<file path="src/rtl/fwd_hazard_unit_if.sv">
// rtl/fwd_hazard_unit_if.sv - EX operand, pipeline-stage and hazard signals of the forwarding unit
interface fwd_hazard_unit_if #(
  parameter int XLEN    = 32,
  parameter int NUM_SRC = 2,
  parameter int REG_AW  = 5
);
  logic                      pipe_stall;
  logic                      ex_valid;
  logic [NUM_SRC*REG_AW-1:0] ex_rs_addr;
  logic [NUM_SRC-1:0]        ex_rs_used;
  logic [NUM_SRC*XLEN-1:0]   ex_rs_data;
  logic                      mem_valid;
  logic                      mem_regwrite;
  logic                      mem_is_load;
  logic [REG_AW-1:0]         mem_rd;
  logic [XLEN-1:0]           mem_data;
  logic                      wb_valid;
  logic                      wb_regwrite;
  logic [REG_AW-1:0]         wb_rd;
  logic [XLEN-1:0]           wb_data;
  logic [NUM_SRC*XLEN-1:0]   ex_op_data;
  logic [NUM_SRC*2-1:0]      fwd_src;
  logic                      load_use;
  logic                      mem_bubble;
  logic [31:0]               stall_cycles;
  logic [31:0]               lu_events;

  modport master (
    output pipe_stall, ex_valid, ex_rs_addr, ex_rs_used, ex_rs_data,
           mem_valid, mem_regwrite, mem_is_load, mem_rd, mem_data,
           wb_valid, wb_regwrite, wb_rd, wb_data,
    input  ex_op_data, fwd_src, load_use, mem_bubble, stall_cycles, lu_events
  );

  modport slave (
    input  pipe_stall, ex_valid, ex_rs_addr, ex_rs_used, ex_rs_data,
           mem_valid, mem_regwrite, mem_is_load, mem_rd, mem_data,
           wb_valid, wb_regwrite, wb_rd, wb_data,
    output ex_op_data, fwd_src, load_use, mem_bubble, stall_cycles, lu_events
  );
endinterface

</file>
<file path="src/rtl/fwd_hazard_unit.sv">
// rtl/fwd_hazard_unit.sv - EX-stage operand forwarding mux, load-use stall FSM and stall counters
module fwd_hazard_unit #(
  parameter int XLEN       = 32,
  parameter int NUM_SRC    = 2,
  parameter int REG_AW     = 5,
  parameter int HIST_DEPTH = 1
) (
  input logic              clk,
  input logic              rst,
  fwd_hazard_unit_if.slave bus
);
  typedef enum logic {RUN, LU_WAIT} state_e;

  state_e                  state_q, state_d;
  logic [HIST_DEPTH-1:0]   hist_v_q;
  logic [REG_AW-1:0]       hist_rd_q   [HIST_DEPTH];
  logic [XLEN-1:0]         hist_data_q [HIST_DEPTH];
  logic [31:0]             stall_cycles_q;
  logic [31:0]             lu_events_q;

  logic                    hazard;
  logic [NUM_SRC*XLEN-1:0] op_data;
  logic [NUM_SRC*2-1:0]    sel;
  logic [REG_AW-1:0]       addr;
  logic                    used;
  logic                    mem_hit;
  logic                    wb_hit;

  // Sources are applied lowest priority first so later assignments win.
  always_comb begin
    hazard  = 1'b0;
    op_data = bus.ex_rs_data;
    sel     = '0;
    addr    = '0;
    used    = 1'b0;
    mem_hit = 1'b0;
    wb_hit  = 1'b0;
    for (int i = 0; i < NUM_SRC; i++) begin
      addr    = bus.ex_rs_addr[i*REG_AW +: REG_AW];
      used    = bus.ex_rs_used[i];
      mem_hit = used & bus.mem_valid & bus.mem_regwrite &
                (bus.mem_rd != '0) & (bus.mem_rd == addr);
      wb_hit  = used & bus.wb_valid & bus.wb_regwrite &
                (bus.wb_rd != '0) & (bus.wb_rd == addr);
      for (int h = HIST_DEPTH - 1; h >= 0; h--) begin
        if (used && hist_v_q[h] && (hist_rd_q[h] == addr)) begin
          sel[i*2 +: 2]            = 2'd3;
          op_data[i*XLEN +: XLEN]  = hist_data_q[h];
        end
      end
      if (wb_hit) begin
        sel[i*2 +: 2]           = 2'd2;
        op_data[i*XLEN +: XLEN] = bus.wb_data;
      end
      if (mem_hit && !bus.mem_is_load) begin
        sel[i*2 +: 2]           = 2'd1;
        op_data[i*XLEN +: XLEN] = bus.mem_data;
      end
      if (mem_hit && bus.mem_is_load && bus.ex_valid) begin
        hazard = 1'b1;
      end
    end
  end

  // A hazard seen in LU_WAIT is a younger load now in MEM; keep waiting for it.
  always_comb begin
    state_d = state_q;
    case (state_q)
      RUN:     if (hazard)  state_d = LU_WAIT;
      LU_WAIT: if (!hazard) state_d = RUN;
      default: state_d = RUN;
    endcase
  end

  always_ff @(posedge clk) begin
    if (rst) begin
      state_q        <= RUN;
      hist_v_q       <= '0;
      stall_cycles_q <= '0;
      lu_events_q    <= '0;
      for (int h = 0; h < HIST_DEPTH; h++) begin
        hist_rd_q[h]   <= '0;
        hist_data_q[h] <= '0;
      end
    end else if (!bus.pipe_stall) begin
      state_q        <= state_d;
      hist_v_q[0]    <= bus.wb_valid & bus.wb_regwrite & (bus.wb_rd != '0);
      hist_rd_q[0]   <= bus.wb_rd;
      hist_data_q[0] <= bus.wb_data;
      for (int h = 1; h < HIST_DEPTH; h++) begin
        hist_v_q[h]    <= hist_v_q[h-1];
        hist_rd_q[h]   <= hist_rd_q[h-1];
        hist_data_q[h] <= hist_data_q[h-1];
      end
      if (hazard && (stall_cycles_q != 32'hFFFF_FFFF)) begin
        stall_cycles_q <= stall_cycles_q + 32'd1;
      end
      if ((state_q == RUN) && (state_d == LU_WAIT) && (lu_events_q != 32'hFFFF_FFFF)) begin
        lu_events_q <= lu_events_q + 32'd1;
      end
    end
  end

  assign bus.ex_op_data   = op_data;
  assign bus.fwd_src      = sel;
  assign bus.load_use     = hazard;
  assign bus.mem_bubble   = hazard;
  assign bus.stall_cycles = stall_cycles_q;
  assign bus.lu_events    = lu_events_q;
endmodule

</file>
<file path="src/flat_wrapper.sv">
// flat-port wrapper written by rule: the top's interface ports become plain ports
module fwd_hazard_unit_flat 
#(
  parameter int XLEN       = 32,
  parameter int NUM_SRC    = 2,
  parameter int REG_AW     = 5,
  parameter int HIST_DEPTH = 1
)
  (clk, rst, bus_pipe_stall, bus_ex_valid, bus_ex_rs_addr, bus_ex_rs_used, bus_ex_rs_data, bus_mem_valid, bus_mem_regwrite, bus_mem_is_load, bus_mem_rd, bus_mem_data, bus_wb_valid, bus_wb_regwrite, bus_wb_rd, bus_wb_data, bus_ex_op_data, bus_fwd_src, bus_load_use, bus_mem_bubble, bus_stall_cycles, bus_lu_events);
  fwd_hazard_unit_if #(.XLEN(XLEN), .NUM_SRC(NUM_SRC), .REG_AW(REG_AW)) bus_i ();
  input logic clk;
  input logic rst;
  input wire logic [$bits(bus_i.pipe_stall)-1:0] bus_pipe_stall;
  input wire logic [$bits(bus_i.ex_valid)-1:0] bus_ex_valid;
  input wire logic [$bits(bus_i.ex_rs_addr)-1:0] bus_ex_rs_addr;
  input wire logic [$bits(bus_i.ex_rs_used)-1:0] bus_ex_rs_used;
  input wire logic [$bits(bus_i.ex_rs_data)-1:0] bus_ex_rs_data;
  input wire logic [$bits(bus_i.mem_valid)-1:0] bus_mem_valid;
  input wire logic [$bits(bus_i.mem_regwrite)-1:0] bus_mem_regwrite;
  input wire logic [$bits(bus_i.mem_is_load)-1:0] bus_mem_is_load;
  input wire logic [$bits(bus_i.mem_rd)-1:0] bus_mem_rd;
  input wire logic [$bits(bus_i.mem_data)-1:0] bus_mem_data;
  input wire logic [$bits(bus_i.wb_valid)-1:0] bus_wb_valid;
  input wire logic [$bits(bus_i.wb_regwrite)-1:0] bus_wb_regwrite;
  input wire logic [$bits(bus_i.wb_rd)-1:0] bus_wb_rd;
  input wire logic [$bits(bus_i.wb_data)-1:0] bus_wb_data;
  output wire logic [$bits(bus_i.ex_op_data)-1:0] bus_ex_op_data;
  output wire logic [$bits(bus_i.fwd_src)-1:0] bus_fwd_src;
  output wire logic [$bits(bus_i.load_use)-1:0] bus_load_use;
  output wire logic [$bits(bus_i.mem_bubble)-1:0] bus_mem_bubble;
  output wire logic [$bits(bus_i.stall_cycles)-1:0] bus_stall_cycles;
  output wire logic [$bits(bus_i.lu_events)-1:0] bus_lu_events;
  assign bus_i.pipe_stall = bus_pipe_stall;
  assign bus_i.ex_valid = bus_ex_valid;
  assign bus_i.ex_rs_addr = bus_ex_rs_addr;
  assign bus_i.ex_rs_used = bus_ex_rs_used;
  assign bus_i.ex_rs_data = bus_ex_rs_data;
  assign bus_i.mem_valid = bus_mem_valid;
  assign bus_i.mem_regwrite = bus_mem_regwrite;
  assign bus_i.mem_is_load = bus_mem_is_load;
  assign bus_i.mem_rd = bus_mem_rd;
  assign bus_i.mem_data = bus_mem_data;
  assign bus_i.wb_valid = bus_wb_valid;
  assign bus_i.wb_regwrite = bus_wb_regwrite;
  assign bus_i.wb_rd = bus_wb_rd;
  assign bus_i.wb_data = bus_wb_data;
  assign bus_ex_op_data = bus_i.ex_op_data;
  assign bus_fwd_src = bus_i.fwd_src;
  assign bus_load_use = bus_i.load_use;
  assign bus_mem_bubble = bus_i.mem_bubble;
  assign bus_stall_cycles = bus_i.stall_cycles;
  assign bus_lu_events = bus_i.lu_events;
  fwd_hazard_unit #(.XLEN(XLEN), .NUM_SRC(NUM_SRC), .REG_AW(REG_AW), .HIST_DEPTH(HIST_DEPTH)) u_core (.clk(clk), .rst(rst), .bus(bus_i));
endmodule
</file>
<file path="config.mk">
export PLATFORM = asap7
export DESIGN_NAME = fwd_hazard_unit_flat
export DESIGN_NICKNAME = d
export VERILOG_FILES = /design/src/rtl/fwd_hazard_unit_if.sv /design/src/rtl/fwd_hazard_unit.sv /design/src/flat_wrapper.sv
export SDC_FILE = /design/constraint.sdc
export NUM_CORES = 1
export LEC_CHECK = 0
export BUFFER_PORTS_ARGS = -buffer_cell BUFx4_ASAP7_75t_R
export CAP_MARGIN = 20
export CELL_PAD_IN_SITES_DETAIL_PLACEMENT = 0
export CELL_PAD_IN_SITES_GLOBAL_PLACEMENT = 1
export CORE_ASPECT_RATIO = 0.9
export CORE_MARGIN = 1.5
export CORE_UTILIZATION = 40
export CORNER = TC
export CTS_CLUSTER_DIAMETER = 50
export DETAILED_ROUTE_END_ITERATION = 8
export PLACE_DENSITY_LB_ADDON = 0.05
export RECOVER_POWER = 25
export SLEW_MARGIN = 20
export SYNTH_ARGS = -nofsm -noshare
export SYNTH_HDL_FRONTEND = slang
export SYNTH_SLANG_ARGS = --single-unit
</file>
<file path="constraint.sdc">
# times in ps, capacitances in fF
create_clock -name clk -period 1450 [get_ports clk]
set_input_delay 435 -clock clk [delete_from_list [all_inputs] [get_ports clk]]
set_output_delay 435 -clock clk [all_outputs]
set_load 5 [all_outputs]
</file>
# [Word level (Yosys, flattened, before mapping)]
# Memories as Yosys holds them, arrays and structs flattened.
# Cells that the tools add are included.
# Widths: inputs -> output; s select.
[word_totals] word_cells=80 mem_bits_rw=37 regBits=66 mem_count=2
[mem_list] name="u_core.hist_data_q" depth=1 width=32 read_ports=1 rd_ports_with_merged_regs=0 wr=1 line_no="fwd_hazard_unit.sv:17" rtl="logic [XLEN-1:0] hist_data_q [HIST_DEPTH];"
[mem_list] name="u_core.hist_rd_q" depth=1 width=5 read_ports=1 rd_ports_with_merged_regs=0 wr=1 line_no="fwd_hazard_unit.sv:16" rtl="logic [REG_AW-1:0] hist_rd_q [HIST_DEPTH];"
[classes] add_sub_neg=2 n_mux=24 bitwise=20 n_eq_ne=8 reduce_logical=20
[ops] op="$mux 32" n=7
[ops] op="$add 32x1->32 const B" n=2
[ops] op="$ne 32x32->1 const B" n=2
[ops] op="$reduce_or 32->1" n=1
[ops] op="$eq 5x5->1" n=6
[ops] op="$and 1x1->1" n=18
[ops] op="$logic_and 1x1->1" n=13
[ops] op="$mux 2" n=6
[ops] op="$mux 1" n=10
[ops] op="$reduce_bool 5->1" n=2
[ops] op="$mux 5" n=1
[ops] op="$reduce_or 5->1" n=1
[ops] op="$reduce_and 2->1" n=2
[ops] op="$not 1->1" n=2
[ops] op="$logic_not 1->1" n=1

# [Logic depth before layout (Yosys ltp)]
# Gate-level depths: netlist of the first run.
[logic_depth] word_depth=12 mapped_depth=9 ltp_nobuf=6

# [Worst setup path after synthesis of the first run]
# No wires, ideal clock.
[synth_timing] path_kind="input port to output port" startpoint="input bus_mem_rd[2]" endpoint="output bus_ex_op_data[10]" arrival_ps=703.2 cell_stages=8 slack_ps=311.8 cell_sequence="OR5x1 > AND5x1 > NAND2x2 > OR2x2 > BUFx2 > BUFx2 > OAI21x1 > OAI22x1"
[synth_between] elab_chain_len=5
[synth_lines] item="start: declaration" line_no="flat_wrapper.sv:21" rtl="input wire logic [$bits(bus_i.mem_rd)-1:0] bus_mem_rd;"
[synth_lines] item="$reduce_bool 5->1" line_no="fwd_hazard_unit.sv:42" rtl="(bus.mem_rd != '0) & (bus.mem_rd == addr);"
[synth_lines] item="$and 1x1->1" line_no="fwd_hazard_unit.sv:41" rtl="mem_hit = used & bus.mem_valid & bus.mem_regwrite &"
[synth_lines] item="$and 1x1->1 (*)" line_no="fwd_hazard_unit.sv:42"
[synth_lines] item="$logic_and 1x1->1 (*)" line_no="fwd_hazard_unit.sv:55" rtl="if (mem_hit && !bus.mem_is_load) begin"
[synth_lines] item="$mux 32 (*)" line_no="fwd_hazard_unit.sv:55"
[synth_lines] item="end: declaration" line_no="flat_wrapper.sv:27" rtl="output wire logic [$bits(bus_i.ex_op_data)-1:0] bus_ex_op_data;"
# Every way passes the cells marked *; elsewhere a longest branch is shown, timed or not.

# [Worst setup path in the final report of the first run]
[layout_timing] startpoint="input bus_wb_rd[0]" endpoint="output bus_ex_op_data[30]"
[layout_between] elab_chain_len=5
[layout_lines] item="start: declaration" line_no="flat_wrapper.sv:25" rtl="input wire logic [$bits(bus_i.wb_rd)-1:0] bus_wb_rd;"
[layout_lines] item="$reduce_bool 5->1" line_no="fwd_hazard_unit.sv:44" rtl="(bus.wb_rd != '0) & (bus.wb_rd == addr);"
[layout_lines] item="$and 1x1->1" line_no="fwd_hazard_unit.sv:43" rtl="wb_hit = used & bus.wb_valid & bus.wb_regwrite &"
[layout_lines] item="$and 1x1->1 (*)" line_no="fwd_hazard_unit.sv:44"
[layout_lines] item="$mux 32 (*)" line_no="fwd_hazard_unit.sv:51" rtl="if (wb_hit) begin"
[layout_lines] item="$mux 32 (*)" line_no="fwd_hazard_unit.sv:55"
# Marked as above.

==> run_results.csv, run 1 <==
group,metric,value,unit
critical_path,worst_setup_path_end_kind,"output pin",
yosys,avgSynthCellArea,0.121,µm²
clock_tree,clk_pin_slew,32,ps
yosys,synth_compound_area_share,36.2,%
yosys,synthSimpleGateAreaFrac,24.1,%
global_route,grt_overflow,0,
hold_path,hold_class,"flip-flop to flip-flop",
yosys,synth.distinct_cells,34,
detailed_routing,drc,0,
detailed_routing,ant_nets,0,
critical_path,required,1015,ps
detailed_routing,m2Wirelength,1350,µm
floorplanning,initial_core_util,40.6,%
clock_tree,cts_tree,"built",
clock_tree,clockBufferDepth,2,
yosys,synth_comb_area_leader,"compound AO/OA/AOI/OAI gates",
timing,grt_setup_unrepaired,"false",
timing,slew_headroom,-19.0,%
clock_tree,holdBufCountCts,0,
floorplanning,coreArea,284,µm²
timing,worst_pin_slew,381,ps
global_route,grt_max_degree,82,
final_layout,antenna_cells,0,
floorplanning,fp-row-count,59,
global_route,grtUsageTotal,9.65,%
timing,fin_crit,1269,ps
final_layout,final_net_count,1340,
clock_tree,cts_resized,0,
yosys,synth_xor_area_share,4.04,%
placement,dp_hpwl,2450,µm
detailed_routing,drt-total-wl,3310,µm
yosys,ys_warn_count,1,
detailed_routing,wl_m4,349,µm
placement,portBuffers,292,
detailed_routing,wl_per_cell,2.54,µm
detailed_routing,vias,9983,
power,irDropWorstVdd,0.641,mV
yosys,synthCells,949,
power,power_per_cell_area,1370,mW/mm²
critical_path,start_kind,"input pin",
clock_tree,cts_sinks,103,
detailed_routing,dr.pass1.iters,4,
detailed_routing,viasPerCell,7.66,
clock_tree,htreeDepth,3,
clock_tree,cts-root-buf,"BUFx4",
final_layout,syn_to_final_growth,26.7,%
outcome,status,"finished, violations left",
critical_path,path_max_fanout,46,
floorplanning,die_area,399,µm²
timing,finalSetupViolCount,0,
timing,drv_slew,82,
clock_tree,cts_setup_buffers,0,
floorplanning,die_x,20.9,µm
yosys,synth-seq-cells,103,
timing,final.setup.tns,0,ps
final_layout,most-common-layout-cells,"BUFx4 (300), OA211x2 (116), NAND2x1 (109), INVx1 (108), DFFHQNx1 (103)",
yosys,synth-seq-area-share,26.1,%
timing,setup_ws,181,ps
critical_path,crit_arrival,834,ps
floorplanning,ios,293,
placement,place_ws,208,ps
global_route,grt_pass1_wl,4930,µm
timing,hold_viol,0,
yosys,syn-num-nets,1108,
final_layout,drive_gt1_share,43.1,%
timing,fin_skew,5.50,ps
floorplanning,die_h,19.1,µm
critical_path,regToRegSetupSlack,991,ps
placement,routabilityCongestion,0.559,
clock_tree,numCtsBuffers,9,
timing,finalCritPeriodShare,87.5,%
detailed_routing,m3WireLength,1400,µm
final_layout,final_common_cell,"BUFx4",
power,leakage,138,nW
yosys,syn_area,115,µm²
critical_path,critical_path_class,"input pin to output pin",
job,maxCapViolCount,0,
global_route,grt_pass1_vias,9058,
timing,fmax,788,MHz
outcome,violations,"max-slew violations",
clock_tree,insertion_delay,70,ps
detailed_routing,drtIter0Drc,175,
yosys,synth_fa_ha_area_share,0,%
## per-layer routing
| layer | track usage [%] | part of all wire, % |
|---|---|---|
| M2 | 22.0 | 41 |
| M3 | 16.9 | 42 |
| M4 | 4.75 | 11 |
| M5 | 4.09 | 6.5 |
| M6 | 0 | 0 |
| M7 | 0 | 0 |
## path summary, 6_finish.rpt
kind | startpoint | to | depth (start not counted)
worst max-delay path | bus_wb_rd[0] | bus_ex_op_data[30] | 8
worst min-delay path | u_core.bus.lu_events[18]$_SDFFE_PP0P_ | u_core.bus.lu_events[18]$_SDFFE_PP0P_ | 1
worst max register to register | u_core.bus.lu_events[0]$_SDFFE_PP0P_ | u_core.bus.lu_events[17]$_SDFFE_PP0P_ | 6
worst min register to register | u_core.bus.lu_events[18]$_SDFFE_PP0P_ | u_core.bus.lu_events[18]$_SDFFE_PP0P_ | 1
## cell families after synthesis
| logic type | after synthesis |
|---|---|
| AO/OA/AOI/OAI | 339 |
| XOR/XNOR | 29 |
| buffers and inverters | 190 |
| flip-flops | 103 |
| AND/OR/NAND/NOR | 288 |
## final cells by class
class / instances / area, µm²
tap: 118 / 3.44
sequential: 103 / 30.0
fill: 1591 / 138
timing repair buffer: 302 / 31.0
multi-input combinational: 656 / 74.1
clock buffer: 13 / 2.20
inverter: 109 / 4.78
clock inverter: 3 / 0.292
## synthesized netlist by cell type
cell      number  share of area (%)
AND2x2         7               0.53
NAND2x2        1               0.13
OA211x2      116                 12
AOI211x1       7                1.1
OR4x1         32                2.8
BUFx2         72                4.6
OAI22x1       65                8.2
AO211x2        1               0.20
OR5x1         10                1.0
NAND3x2        2               0.51
OAI21x1       79                8.0
OR2x2         14                1.1
AND4x1         7               0.62
NAND2x1      109                8.3
NOR3x1         6               0.84
AOI21x1       21                2.1
AND5x1         4               0.41
NOR3x2         1               0.25
DFFHQNx1     103                 26
AOI221x1       7                1.2
AO21x1        21                1.6
OR3x1         36                2.7
XOR2x2        10                1.4
INVx1        109                4.1
BUFx3          6               0.46
BUFx6f         3               0.38
OA21x2        19                1.7
NOR2x1        25                1.9
XNOR2x2       19                2.6
AND3x2         2               0.18
AO221x1        2               0.25
AO32x1         1               0.10
AND3x1        26                2.0
NAND3x1        6               0.84
## state kept, by name, summed over array words and instances (netlist names)
name,count
u_core.bus.lu_events,32
u_core.hist_v_q,1
u_core.state_q,1
u_core.hist_data_q,32
u_core.hist_rd_q,5
u_core.bus.stall_cycles,32
## stage by stage
| stage | instances | area (µm²) | hold slack [ps] | utilization (%) | power [mW] |
|---|---|---|---|---|---|
| floorplan | 949 | 115 | 54.1 | - | 0.119 |
| global placement | 1287 | 143 | 56.3 | 50.4 | 0.140 |
| detailed placement | 1287 | 143 | 56.7 | 50.4 | 0.140 |
| CTS | 1303 | 146 | 55.9 | 51.3 | 0.201 |
| global route | 1304 | 146 | 57.7 | 51.4 | 0.206 |
| finish | 1304 | 146 | 56.5 | 51.4 | 0.200 |
## where the power goes
group / switching (mW) / internal [mW] / total, mW
logic: 0.0213 / 0.0277 / 0.0491
registers: 0.00228 / 0.0855 / 0.0878
clock network: 0.0316 / 0.0319 / 0.0636
## critical path: stages
cell and delay (ps):
BUFx4 25, XOR2x2 27, OR4x1 38, OR4x1 99, BUFx6f 55, OA211x2 66, OAI22x1 15, BUFx4 42
Power figures use the tool's default switching activity.
==> run 2: changes to the inputs <==
--- a/config.mk
+++ b/config.mk
@@ -11,7 +11,7 @@
 export CELL_PAD_IN_SITES_GLOBAL_PLACEMENT = 1
 export CORE_ASPECT_RATIO = 0.9
 export CORE_MARGIN = 1.5
-export CORE_UTILIZATION = 40
+export CORE_UTILIZATION = 36
 export CORNER = TC
 export CTS_CLUSTER_DIAMETER = 50
 export DETAILED_ROUTE_END_ITERATION = 8
==> constraint.sdc (replaced) <==
# times in ps, capacitances in fF
create_clock -name clk -period 1060 [get_ports clk]
set_input_delay 318 -clock clk [delete_from_list [all_inputs] [get_ports clk]]
set_output_delay 318 -clock clk [all_outputs]
set_load 5 [all_outputs]
==> run_results.csv, run 2 (same netlist as run 1, synthesis figures left out) <==
group,metric,value,unit
timing,grt_setup_unrepaired,"false",
clock_tree,cts_resized,0,
clock_tree,holdBufCountCts,0,
critical_path,crit_chain,"BUFx4 > XOR2x2 > OR4x1 > OR4x1 > BUFx6f > OA211x2 > OAI22x1 > BUFx4",
critical_path,start_kind,"input pin",
hold_path,hp-start,"u_core.bus.lu_events[18]$_SDFFE_PP0P_",
critical_path,r2r-start,"u_core.bus.lu_events[0]$_SDFFE_PP0P_",
floorplanning,die_h,20.0,µm
detailed_routing,dr.pass1.iters,4,
timing,slew_headroom,9.97,%
power,p_total,0.266,mW
placement,place_ws,83.5,ps
final_layout,antenna_cells,0,
final_layout,drive_gt1_share,43.7,%
detailed_routing,ant_nets,0,
power,clkPwrFrac,29.5,%
clock_tree,numCtsBuffers,9,
timing,worst_pin_slew,288,ps
final_layout,fill_cells,1795,
final_layout,final_cell_count_no_fill,1325,
critical_path,worst_setup_path_end_kind,"output pin",
final_layout,final_net_count,1355,
final_layout,fin_util,46.9,%
placement,routabilityCongestion,0.559,
timing,setup_ws,79.2,ps
floorplanning,fp-row-count,62,
critical_path,path_max_fanout,24,
final_layout,most-common-layout-cells,"BUFx4 (300), OA211x2 (116), INVx1 (109), NAND2x1 (109), DFFHQNx1 (103)",
global_route,grt_max_degree,49,
final_layout,register_area,30.0,µm²
detailed_routing,drc,0,
timing,finalCritPeriodShare,92.5,%
timing,fin_crit,981,ps
power,power.switching,0.0753,mW
clock_tree,cts_tree,"built",
critical_path,path_buf_inv,3,
detailed_routing,drt-total-wl,3530,µm
final_layout,fin_area,147,µm²
critical_path,critical_path_class,"input pin to output pin",
power,irDropWorstVdd,0.868,mV
critical_path,critPathMaxStageDelay,88,ps
hold_path,holdPathStages,1,
timing,drv_slew,0,
global_route,grt_pass1_vias,9251,
clock_tree,insertion_delay,70,ps
power,power_per_cell_area,1800,mW/mm²
clock_tree,cts-root-buf,"BUFx4",
detailed_routing,viasPerCell,7.56,
detailed_routing,drtIter0Drc,232,
clock_tree,cts_sinks,103,
critical_path,r2r-end,"u_core.bus.lu_events[17]$_SDFFE_PP0P_",
hold_path,hold_class,"flip-flop to flip-flop",
final_layout,final_common_cell,"BUFx4",
floorplanning,coreArea,315,µm²
detailed_routing,vias,10000,
timing,fin_skew,5.87,ps
critical_path,slowest_stage,"OR4x1",
final_layout,multi_input_area,74.1,µm²
clock_tree,cts_setup_buffers,0,
floorplanning,ios,293,
final_layout,syn_to_final_growth,28.1,%
floorplanning,die_area,436,µm²
power,p_int,0.190,mW
timing,fmax,1020,MHz
placement,place_inst,1309,
timing,whs,57.4,ps
outcome,status,"finished, final reports clean",
placement,dp_hpwl,2750,µm
placement,portBuffers,292,
critical_path,cp_top_family,"simple AND/OR/NAND/NOR gates",
critical_path,required,742,ps
global_route,grt_pass1_wl,5290,µm
timing,hold_viol,0,
placement,placed_area,145,µm²
power,comb_power_share,25.3,%
clock_tree,htreeDepth,3,
job,maxCapViolCount,0,
clock_tree,clockBufferDepth,2,
timing,finalSetupViolCount,0,
power,sw_frac_of_total,28.3,%
detailed_routing,wl_per_cell,2.66,µm
critical_path,regToRegSetupSlack,605,ps
floorplanning,initial_core_util,36.6,%
power,leakage,142,nW
power,share_seq_of_total_power,45.2,%
global_route,grtUsageTotal,9.46,%
timing,final.setup.tns,0,ps
critical_path,reg2regPathDepth,6,
floorplanning,die_x,21.9,µm
critical_path,crit_arrival,663,ps
global_route,grt_overflow,0,
hold_path,whs_endpoint,"u_core.bus.lu_events[18]$_SDFFE_PP0P_",
clock_tree,clk_pin_slew,33,ps
[run 2: cell types whose count changed in the layout (fill, tap and decap cells not counted)]
cell,previous run,this run
BUFx6f,2,11
BUFx3,6,11
BUFx2,2,5
BUFx16f,1,0
BUFx24,2,1
CKINVDCx5p33,0,1
INVx1,108,109
INVx2,1,0
INVx3,1,0
[run 2: worst reg2reg max path, delay by kind of cell (launching register included)]
| family | cells | stage delay [ps] |
|---|---|---|
| flip-flops | 1 | 74 |
| AND/OR/NAND/NOR | 4 | 219 |
| AO/OA/AOI/OAI | 2 | 149 |
[run 2: area by class of cell]
cell class,count,area share [%]
Multi-Input combinational cell,656,50.3
Timing Repair Buffer,317,22.1
Sequential cell,103,20.4
Inverter,109,3.23
Tap cell,124,2.45
Clock buffer,13,1.25
Clock inverter,3,0.366
[run 2: power groups by stage]
stage / Combinational, mW / Clock [mW] / Sequential (mW)
finish: 0.0672 / 0.0784 / 0.120
global route: 0.0700 / 0.0836 / 0.120
CTS: 0.0677 / 0.0803 / 0.120
detailed placement: 0.0675 / 0 / 0.125
global placement: 0.0674 / 0 / 0.125
floorplan: 0.0378 / 0 / 0.124
[run 2: metal layers]
layer	vias up	wire length, µm	global-route usage [%]
M7	-	0	0
M6	0	0	0
M5	0	251	4.21
M4	185	320	4.23
M3	505	1500	16.6
M2	5432	1460	21.7
M1	3898	-	-
[run 2: worst max-delay path by stage]
| stage | start | end | slack, ps | cells after the start |
|---|---|---|---|---|
| 2_1_floorplan | bus_mem_rd[2] | bus_ex_op_data[10] | 156 | 8 |
| 4_1_cts | bus_ex_rs_addr[5] | bus_ex_op_data[62] | 83 | 8 |
| 6_report | bus_ex_rs_addr[5] | bus_ex_op_data[54] | 79 | 8 |
| 5_1_grt | bus_ex_rs_addr[4] | bus_ex_op_data[26] | 68 | 9 |
| 3_5_place_dp | bus_ex_rs_addr[5] | bus_ex_op_data[62] | 83 | 8 |
| 3_3_place_gp | bus_ex_rs_addr[6] | bus_ex_op_data[62] | 85 | 8 |
